File: config.mk
export PLATFORM = ihp-sg13g2
export DESIGN_NAME = dmem_responder_flat
export DESIGN_NICKNAME = d
export VERILOG_FILES = /design/src/rtl/dmem_responder_if.sv /design/src/rtl/dmem_responder.sv /design/src/flat_wrapper.sv
export SDC_FILE = /design/constraint.sdc
export NUM_CORES = 1
export LEC_CHECK = 0
export ABC_AREA = 1
export BUFFER_PORTS_ARGS = -buffer_cell sg13g2_buf_2
export CORE_ASPECT_RATIO = 0.7
export CORE_MARGIN = 20
export CORE_UTILIZATION = 52
export DETAILED_ROUTE_END_ITERATION = 7
export PLACE_DENSITY_LB_ADDON = 0.25
export SYNTH_ARGS = -nofsm -noshare
export SYNTH_HDL_FRONTEND = slang
export SYNTH_SLANG_ARGS = --single-unit
File: constraint.sdc
create_clock -name clk -period 1.35 [get_ports clk]
set_input_delay 0.135 -clock clk [delete_from_list [all_inputs] [get_ports clk]]
set_output_delay 0.135 -clock clk [all_outputs]
set_load 0.02 [all_outputs]
File: src/rtl/dmem_responder_if.sv
// RAM-side request/acknowledge bus of the data-memory responder.
// master = responder (drives strobes), slave = RAM (returns data and ack).
interface dmem_responder_if;
  logic [15:0] mem_addr;
  logic [15:0] mem_wdata;
  logic        mem_rd;
  logic        mem_wr;
  logic [15:0] mem_rdata;
  logic        mem_ack;

  modport master (
    output mem_addr, mem_wdata, mem_rd, mem_wr,
    input  mem_rdata, mem_ack
  );

  modport slave (
    input  mem_addr, mem_wdata, mem_rd, mem_wr,
    output mem_rdata, mem_ack
  );
endinterface

File: src/rtl/dmem_responder.sv
// MEM-stage responder: runs the data-RAM handshake for loads/stores, stalls the
// front of the pipeline while busy, and hands results plus write-back fields to MEM/WB.
//
// state | meaning
// IDLE  | accept a new op: pass-through if no request, else capture and go BUSY
// BUSY  | strobes held on the RAM bus, waiting for mem_ack or timeout
module dmem_responder #(
  parameter int TIMEOUT = 16
) (
  input  logic               clk,
  input  logic               rst_n,
  input  logic [15:0]        DataAddress,
  input  logic [15:0]        DataIn,
  input  logic               ReadMem,
  input  logic               WriteMem,
  input  logic [1:0]         quarter,
  input  logic               write,
  input  logic [3:0]         writeReg,
  output logic               stall,
  dmem_responder_if.master   mem,
  output logic [15:0]        o_ReadData,
  output logic [15:0]        o_DataAddress,
  output logic [1:0]         o_quarter,
  output logic               o_write,
  output logic [3:0]         o_writeReg,
  output logic               o_valid,
  output logic               err
);

  typedef enum logic {IDLE, BUSY} state_t;

  localparam logic [7:0] CNT_LAST = 8'(TIMEOUT - 1);

  state_t      state_q;
  logic [7:0]  cnt_q;
  logic [15:0] mem_addr_q;
  logic [15:0] mem_wdata_q;
  logic        mem_rd_q;
  logic        mem_wr_q;
  logic [1:0]  cap_quarter_q;
  logic        cap_write_q;
  logic [3:0]  cap_writeReg_q;
  logic [15:0] rdata_q;
  logic [15:0] daddr_q;
  logic [1:0]  quarter_q;
  logic        write_q;
  logic [3:0]  writeReg_q;
  logic        valid_q;
  logic        err_q;

  logic req;
  logic timeout_hit;

  assign req         = ReadMem | WriteMem;
  assign timeout_hit = (state_q == BUSY) && !mem.mem_ack && (cnt_q == CNT_LAST);
  // The upstream latch advances on the completing edge, so stall drops in the ack/timeout cycle.
  assign stall       = ((state_q == IDLE) && req) ||
                       ((state_q == BUSY) && !mem.mem_ack && !timeout_hit);

  always_ff @(posedge clk or negedge rst_n) begin
    if (!rst_n) begin
      state_q        <= IDLE;
      cnt_q          <= '0;
      mem_addr_q     <= '0;
      mem_wdata_q    <= '0;
      mem_rd_q       <= 1'b0;
      mem_wr_q       <= 1'b0;
      cap_quarter_q  <= '0;
      cap_write_q    <= 1'b0;
      cap_writeReg_q <= '0;
      rdata_q        <= '0;
      daddr_q        <= '0;
      quarter_q      <= '0;
      write_q        <= 1'b0;
      writeReg_q     <= '0;
      valid_q        <= 1'b0;
      err_q          <= 1'b0;
    end else begin
      valid_q <= 1'b0;
      err_q   <= 1'b0;
      case (state_q)
        IDLE: begin
          if (req) begin
            mem_addr_q     <= DataAddress;
            mem_wdata_q    <= DataIn;
            mem_rd_q       <= ReadMem & ~WriteMem;
            mem_wr_q       <= WriteMem;
            cap_quarter_q  <= quarter;
            cap_write_q    <= write;
            cap_writeReg_q <= writeReg;
            cnt_q          <= '0;
            err_q          <= ReadMem & WriteMem;
            state_q        <= BUSY;
          end else begin
            daddr_q    <= DataAddress;
            quarter_q  <= quarter;
            write_q    <= write;
            writeReg_q <= writeReg;
            valid_q    <= 1'b1;
          end
        end
        BUSY: begin
          if (mem.mem_ack || timeout_hit) begin
            daddr_q    <= mem_addr_q;
            quarter_q  <= cap_quarter_q;
            writeReg_q <= cap_writeReg_q;
            valid_q    <= 1'b1;
            mem_rd_q   <= 1'b0;
            mem_wr_q   <= 1'b0;
            state_q    <= IDLE;
            if (mem.mem_ack) begin
              write_q <= cap_write_q;
              if (mem_rd_q) rdata_q <= mem.mem_rdata;
            end else begin
              // Aborted access: poison the data and suppress the register write.
              write_q <= 1'b0;
              rdata_q <= 16'hFFFF;
              err_q   <= 1'b1;
            end
          end else begin
            cnt_q <= cnt_q + 8'd1;
          end
        end
        default: state_q <= IDLE;
      endcase
    end
  end

  assign mem.mem_addr  = mem_addr_q;
  assign mem.mem_wdata = mem_wdata_q;
  assign mem.mem_rd    = mem_rd_q;
  assign mem.mem_wr    = mem_wr_q;

  assign o_ReadData    = rdata_q;
  assign o_DataAddress = daddr_q;
  assign o_quarter     = quarter_q;
  assign o_write       = write_q;
  assign o_writeReg    = writeReg_q;
  assign o_valid       = valid_q;
  assign err           = err_q;

endmodule

File: src/flat_wrapper.sv
// flat-port wrapper written by rule: the top's interface ports become plain ports
module dmem_responder_flat 
#(
  parameter int TIMEOUT = 16
)
  (clk, rst_n, DataAddress, DataIn, ReadMem, WriteMem, quarter, write, writeReg, stall, o_ReadData, o_DataAddress, o_quarter, o_write, o_writeReg, o_valid, err, mem_mem_addr, mem_mem_wdata, mem_mem_rd, mem_mem_wr, mem_mem_rdata, mem_mem_ack);
  dmem_responder_if mem_i ();
  input  logic clk;
  input  logic rst_n;
  input  logic [15:0] DataAddress;
  input  logic [15:0] DataIn;
  input  logic ReadMem;
  input  logic WriteMem;
  input  logic [1:0] quarter;
  input  logic write;
  input  logic [3:0] writeReg;
  output logic stall;
  output logic [15:0] o_ReadData;
  output logic [15:0] o_DataAddress;
  output logic [1:0] o_quarter;
  output logic o_write;
  output logic [3:0] o_writeReg;
  output logic o_valid;
  output logic err;
  output wire logic [$bits(mem_i.mem_addr)-1:0] mem_mem_addr;
  output wire logic [$bits(mem_i.mem_wdata)-1:0] mem_mem_wdata;
  output wire logic [$bits(mem_i.mem_rd)-1:0] mem_mem_rd;
  output wire logic [$bits(mem_i.mem_wr)-1:0] mem_mem_wr;
  input wire logic [$bits(mem_i.mem_rdata)-1:0] mem_mem_rdata;
  input wire logic [$bits(mem_i.mem_ack)-1:0] mem_mem_ack;
  assign mem_mem_addr = mem_i.mem_addr;
  assign mem_mem_wdata = mem_i.mem_wdata;
  assign mem_mem_rd = mem_i.mem_rd;
  assign mem_mem_wr = mem_i.mem_wr;
  assign mem_i.mem_rdata = mem_mem_rdata;
  assign mem_i.mem_ack = mem_mem_ack;
  dmem_responder #(.TIMEOUT(TIMEOUT)) u_core (.clk(clk), .rst_n(rst_n), .DataAddress(DataAddress), .DataIn(DataIn), .ReadMem(ReadMem), .WriteMem(WriteMem), .quarter(quarter), .write(write), .writeReg(writeReg), .stall(stall), .mem(mem_i), .o_ReadData(o_ReadData), .o_DataAddress(o_DataAddress), .o_quarter(o_quarter), .o_write(o_write), .o_writeReg(o_writeReg), .o_valid(o_valid), .err(err));
endmodule
After elaboration in Yosys (flattened, before gate mapping) --
Index checks and enable logic that the tools add are counted.
Storage, ports and cells: register bits after elaboration 91, input bits 60, output and inout port bits 76, word-level logic and storage cells 74
Operators by class: $add $sub $neg 1, equality and inequality tests 6, mux-type cells 33, bitwise gates (word level) 5, reduce and logical (&&, ||, !) cells 13
Operators with widths (count):
- 2-to-1 mux 16 bit | 4
- case mux 16 bit (2 select lines) | 1
- 2-to-1 mux 8 bit | 2
- case mux 8 bit (2 select lines) | 1
- 2-to-1 mux 1 bit | 13
- case mux 1 bit (2 select lines) | 6
- adder 8 x 1 -> 8 bit (second input constant) | 1
- == test 8 x 4 -> 1 bit (second input constant) | 1
- 2-to-1 mux 4 bit | 2
- case mux 4 bit (2 select lines) | 1
- AND reduction 2 bit | 4
- inequality test 2 bit (second input constant) | 3
- logical AND 1 bit | 4
- 2-to-1 mux 2 bit | 2
- inequality test 2 x 1 -> 1 bit (second input constant) | 2
- case mux 2 bit (2 select lines) | 1
- AND reduction 3 bit | 1
- AND 1 bit | 2
- zero test 1 bit | 2
- logical OR 1 bit | 2
- NOT 1 bit | 2
- bitwise OR 1 bit | 1

Depth between registers and ports, before layout --
Gate-level depths: netlist of run 1.
depth in word-level cells 6, mapped depth 9, mapped depth without buffers 9

Least setup slack after synthesis of run 1 --
Ideal clock, no wire load.
path type register to register, start point register u_core.cnt_q[0], end point register u_core.rdata_q[11], in the netlist u_core.o_ReadData[11], library setup time 126 ps, arrival time 821 ps, data required time 1224 ps, slack 402 ps, cell stages (with the launch flop) 9, buffers on the path 2, cells stage by stage dfrbpq_1 -> nand2_2 -> nor3_2 -> nand2_2 -> o21ai_1 -> buf_2 -> buf_8 -> o21ai_1 -> o21ai_1
Between the ends: cells in the longest elaborated chain, start to end 4
RTL lines:
- start, declared | RTL line dmem_responder.sv:35 | logic [7:0] cnt_q;
- start signal, assigned | RTL line dmem_responder.sv:121 | cnt_q <= cnt_q + 8'd1;
- == test 8 x 4 -> 1 bit | RTL line dmem_responder.sv:55 | assign timeout_hit = (state_q == BUSY) && !mem.mem_ack && (cnt_q == CNT_LAST);
- logical AND 1 bit | RTL line dmem_responder.sv:55
- logical OR 1 bit | RTL line dmem_responder.sv:103 | if (mem.mem_ack || timeout_hit) begin
- AND reduction 3 bit (no source line)
- end signal, assigned | RTL line dmem_responder.sv:113 | if (mem_rd_q) rdata_q <= mem.mem_rdata;
- end, declared | RTL line dmem_responder.sv:43 | logic [15:0] rdata_q;
No other way between the ends. A chain may end at the register's enable or synchronous reset.

Worst setup path after layout of run 1 --
start point register u_core.cnt_q[0], end point output stall
Between the ends: cells in the longest elaborated chain, start to end 5
RTL lines:
- == test 8 x 4 -> 1 bit | RTL line dmem_responder.sv:55
- logical AND 1 bit | RTL line dmem_responder.sv:55
- zero test 1 bit | RTL line dmem_responder.sv:58 | ((state_q == BUSY) && !mem.mem_ack && !timeout_hit);
- logical AND 1 bit | RTL line dmem_responder.sv:58
- logical OR 1 bit | RTL line dmem_responder.sv:57 | assign stall = ((state_q == IDLE) && req) ||
- end, declared | RTL line flat_wrapper.sv:17 | output logic stall;
No other way between the ends.

==> flow_summary.json, run 1 <==
{
  "synth_top_area_share_pct": 60.2,
  "wl_metal2_um": 8300,
  "endpoint_kind": "primary output",
  "place_hpwl_um": 12000,
  "core_sq_mm": 0.0134,
  "ys_ff_latch": 91,
  "arrival_ns": 1.13,
  "layout.nets": 691,
  "cp_slowest_cell": "dfrbpq_1",
  "final.setup.tns_ns": 0,
  "num_antenna_cells": 0,
  "max_stage_delay_ns": 0.22,
  "cts_buffer_depth": 2,
  "syn-cell-area_sq_mm": 0.00741,
  "antenna_found_initial": 0,
  "crit_top_cell": "nand2_2",
  "routed_wl_um": 15300,
  "grt_overflow_total": 0,
  "fin_crit_sh_pct": 93.5,
  "min_period_ns": 1.26,
  "numCtsBuffers": 17,
  "synthTopCellsByCount": "dfrbpq_1, o21ai_1, inv_1",
  "via_per_inst": 5.39,
  "clk_pin_slew_ns": 0.03,
  "cap_violations": 0,
  "drv_slew": 0,
  "die_h_um": 140,
  "hold_violations": 0,
  "violations": "fanout limit",
  "postLayoutCoreUtil_pct": 71.9,
  "p_leak_nw": 303,
  "wire_per_inst_um": 24.2,
  "cts_num_sinks": 91,
  "gp_congestion": 0.566,
  "relSlewSlack_pct": 86.5,
  "drive_above_1_share_pct": 26.8,
  "wl_metal3_um": 6780,
  "port_buffers": 135,
  "path_delay_family": "simple AND/OR/NAND/NOR gates",
  "drtPass1Iterations": 4,
  "fin_area_sq_mm": 0.00966,
  "setup_viol": 0,
  "io_pins": 136,
  "grt_usage_pct": 8.09,
  "path_class": "flop to primary output",
  "cp_num_buf_inv": 1,
  "cp_max_fo": 6,
  "syn_avg_cell_area_sq_um": 17.2,
  "cts_htree_levels": 4,
  "grt_pass1_wl_um": 23200,
  "die_area_sq_mm": 0.0256,
  "drc_errors": 0,
  "yosysWarnings": 1,
  "grt_max_degree": 17,
  "cp.required_ns": 1.22,
  "worst_pin_slew_ns": 0.338,
  "power_mw": 10.6,
  "synth.distinct_cells": 22,
  "skew_ns": 0.00249,
  "syn-instance-count": 431,
  "yosysSeqAreaShare_pct": 60.2,
  "synth_area_leaders": "dfrbpq_1, o21ai_1, nand2_1",
  "wl_metal4_um": 229,
  "die_w_um": 183,
  "ant_nets": 0,
  "cts_root_buf": "buf_8",
  "vias": 3415,
  "startpoint_type": "flop",
  "synth_top_cell_by_area": "dfrbpq_1",
  "synth_nets": 491,
  "area_growth_syn_to_layout_pct": 30.4,
  "cts_tree": "built",
  "p_per_area_mw_per_mm2": 1100,
  "fmax_mhz": 792,
  "tap_cells": 0,
  "peakVddDrop_v": 0.0168,
  "grt_pass1_vias": 3599,
  "ys.flop_type": "dfrbpq_1",
  "initial_core_util_pct": 55.2,
  "hold_class": "input port to flop",
  "clock_latency_ns": 0.29,
  "path_cells": "nand2_2 > nor3_2 > nand2_2 > nand2_1 > nand2_2 > buf_8",
  "drt_iter0_drc": 181,
  "fanout_violations": 1,
  "outcome": "complete, but fails checks",
  "synthMostInstantiatedCell": "dfrbpq_1",
  "place_area_sq_mm": 0.00880,
  "row_count": 25
}
placed cells by master (no fill, tap or decap), drive strengths merged:
cell,netlist,final
buf,24,222
dfrbpq,91,91
o21ai,88,88
inv,72,77
nand2,72,72
nor2,30,30
a21oi,22,22
mux2,17,17
a21o,4,4
nor2b,4,4
nand3b,2,2
nand2b,2,2
nor3,1,1
nand3,1,1
a22oi,1,1
routing by layer:
layer   track usage [%]  vias up  part of all wire [%]
Metal2             20.2     1522                    54
Metal5                0        -                     0
Metal1                -     1843                     -
Metal4                0        0                   1.5
Metal3             13.0       50                    44
sequential cells by signal, summed over array words and instances, names as in the netlist, 2 cells and up:
name / cells
u_core.mem.mem_addr: 16
u_core.cnt_q: 8
u_core.mem.mem_wdata: 16
u_core.cap_writeReg_q: 4
u_core.o_DataAddress: 16
u_core.o_ReadData: 16
u_core.cap_quarter_q: 2
u_core.o_writeReg: 4
u_core.o_quarter: 2
worst register-to-register path, delay by kind of cell, from the launching register on:
family / cells / stage delay, ns
compound gates: 2 / 0.16
buf+inv: 2 / 0.30
simple gates: 4 / 0.41
flops: 1 / 0.22
worst paths after layout:
| check | start | end | slack [ns] | depth (start not counted) |
|---|---|---|---|---|
| worst max register to register | u_core.cnt_q[0] | u_core.o_DataAddress[13] | 0.14 | 8 |
| worst max-delay path | u_core.cnt_q[0] | stall | 0.09 | 6 |
| worst min-delay path | writeReg[1] | u_core.cap_writeReg_q[1] | 0.02 | 3 |
| min in group asynchronous | rst_n | u_core.o_ReadData[10] | 0.13 | 2 |
| max in group asynchronous | rst_n | u_core.o_DataAddress[15] | 0.82 | 3 |
| worst min register to register | u_core.o_writeReg[1] | u_core.o_writeReg[1] | 0.29 | 2 |
final cells by class:
cell class,instances,area (sq um)
inverter,72,396
timing repair buffer,205,1790
multi-input combinational,244,2240
sequential,91,4460
fill,637,3770
clock buffer,17,749
clock inverter,5,27.2
power by group:
part / switching, mW / total (mW) / internal [mW]
logic: 1.55 / 2.63 / 1.08
registers: 0.369 / 5.39 / 5.02
clock network: 0.810 / 2.59 / 1.78
stage by stage:
stage	cells	worst slack, ns	hold WS, ns
floorplan	431	0.402	0.232
global placement	603	0.162	0.281
detailed placement	603	0.122	0.287
CTS	625	0.0329	0.00336
global route	634	-0.0182	0.00287
finish	634	0.0876	0.0186
logic make-up after synthesis:
logic type      Yosys count  synth area share, %
compound gates          115                 14.4
simple gates            112                 11.7
buf+inv                  96                 9.65
flops                    91                 60.2
mux                      17                 4.16
repair_timing:
action                                  in CTS  in global routing
setup buffers                                0                  9
resized for setup                            0                  2
hold buffers                                 0                  0
endpoints found under the setup margin       0                  2
Power figures use the tool's default switching activity.
==> inputs of run 2 (changes only) <==
MAX_ROUTING_LAYER = Metal4   (was not set)
==> run 2 against run 1 <==
The flow still finishes with violations (fanout limit); global-route usage grew 3.2 points; first-iteration DRC count shrank 14%; clock power is essentially flat; die area is the same.
==> flow_summary.json, run 2 (synthesized netlist as in run 1, its figures left out) <==
{
  "fanout_violations": 1,
  "wl_metal4_um": 228,
  "clock_latency_ns": 0.29,
  "ant_nets": 0,
  "grt_pass1_vias": 3622,
  "place_hpwl_um": 12000,
  "cts_buffer_depth": 2,
  "grt_usage_pct": 11.3,
  "swShare_pct": 25.7,
  "p_leak_nw": 306,
  "p_seq_share_pct": 50.9,
  "cap_violations": 0,
  "fin_crit_sh_pct": 92.8,
  "gp_congestion": 0.706,
  "layout_commonest_cell": "buf_2",
  "relSlewSlack_pct": 86.9,
  "wire_per_inst_um": 24.2,
  "startpoint_type": "flop",
  "cts_root_buf": "buf_8",
  "skew_ns": 0.00315,
  "drive_above_1_share_pct": 27.0,
  "layout.nets": 687,
  "fmax_mhz": 798,
  "die_h_um": 140,
  "drtPass1Iterations": 4,
  "via_per_inst": 5.41,
  "die_area_sq_mm": 0.0256,
  "cts_num_sinks": 91,
  "io_pins": 136,
  "worst_pin_slew_ns": 0.329,
  "area_growth_syn_to_layout_pct": 29.8,
  "drv_slew": 0,
  "rsz0062_at_grt": "yes",
  "setup_viol": 0,
  "grt_max_degree": 17,
  "cp.required_ns": 1.22,
  "power_frac_clock_pct": 24.4,
  "routed_wl_um": 15200,
  "wl_metal2_um": 8260,
  "most-common-layout-cells": "buf_2, dfrbpq_1, o21ai_1",
  "vias": 3409,
  "combPwrFrac_pct": 24.7,
  "die_w_um": 183,
  "grt_overflow_total": 0,
  "endpoint_kind": "primary output",
  "p_int_mw": 7.87,
  "initial_core_util_pct": 55.2,
  "clk_pin_slew_ns": 0.03,
  "setup_ws_ns": 0.0968,
  "p_per_area_mw_per_mm2": 1100,
  "wl_metal3_um": 6740,
  "grt_pass1_wl_um": 23200,
  "switchingPower_mw": 2.72,
  "row_count": 25,
  "arrival_ns": 1.12,
  "peakVddDrop_v": 0.0175,
  "numCtsBuffers": 17,
  "violations": "fanout limit",
  "hold_class": "input port to flop",
  "hold_violations": 0,
  "cp_max_fo": 6,
  "postLayoutCoreUtil_pct": 71.6,
  "tap_cells": 0,
  "place_inst": 603,
  "core_sq_mm": 0.0134,
  "drt_iter0_drc": 156,
  "drc_errors": 0,
  "path_class": "flop to primary output",
  "r2r_slack_ns": 0.11,
  "cts_tree": "built",
  "cts_htree_levels": 4,
  "outcome": "complete, but fails checks",
  "num_antenna_cells": 0,
  "dp_slack_ns": 0.122,
  "stdcell_count": 630,
  "min_period_ns": 1.25,
  "antenna_found_initial": 0,
  "port_buffers": 135,
  "power_mw": 10.6
}
[run 2: cell count changes in the layout (fill, tap and decap cells not counted)]
cell	delta
buf_1	-5
dfrbpq_2	-1
dfrbpq_1	+1
buf_8	-1
buf_2	+2
[run 2: critical path, cell delays in order, from the launching register on]
cell and delay [ns]:
dfrbpq_1 0.21, nand2_2 0.09, nor3_2 0.14, nand2_2 0.09
nand2_1 0.07, nand2_2 0.10, buf_2 0.12
[run 2: timing repair]
item / in CTS / in global routing
setup endpoints to repair: 0 / 2
gates resized for setup: 0 / 1
hold buffers: 0 / 0
setup buffers: 0 / 5
[run 2: worst paths after layout]
kind | end | startpoint | cells past startpoint
worst min-delay path | u_core.cap_writeReg_q[1] | writeReg[1] | 3
min in group asynchronous | u_core.o_ReadData[10] | rst_n | 2
worst max register to register | u_core.mem.mem_wdata[6] | u_core.state_q | 5
worst max-delay path | stall | u_core.cnt_q[0] | 6
max in group asynchronous | u_core.o_DataAddress[15] | rst_n | 3
worst min register to register | u_core.o_ReadData[3] | u_core.o_ReadData[3] | 2
[run 2: power by group through the flow]
stage,logic [mW],clock network (mW),registers [mW]
after floorplan,1.04,0,5.86
after global placement,2.55,0,5.39
after detailed placement,2.60,0,5.41
after CTS,2.63,2.63,5.40
after global routing,2.87,2.72,5.47
final,2.61,2.59,5.39
[run 2: metal layers]
metal	part of all wire (%)	vias up	track usage, %
Metal4	1.5	0	0
Metal1	-	1836	-
Metal5	0	-	-
Metal3	44	41	13.3
Metal2	54	1532	19.8
[run 2: final cells by class]
type / instances / area (sq um)
sequential: 91 / 4460
fill: 635 / 3810
multi-input combinational: 244 / 2240
timing repair buffer: 201 / 1750
clock buffer: 17 / 749
inverter: 72 / 396
clock inverter: 5 / 27.2
[run 2: per-stage QoR]
stage	TNS (ns)	instance area, sq um	hold WS [ns]
after floorplan	0	7410	0.232
after global placement	0	8800	0.281
after detailed placement	0	8800	0.287
after CTS	0	9580	0.00336
after global routing	-0.0213	9620	0.00464
final	0	9620	0.0188
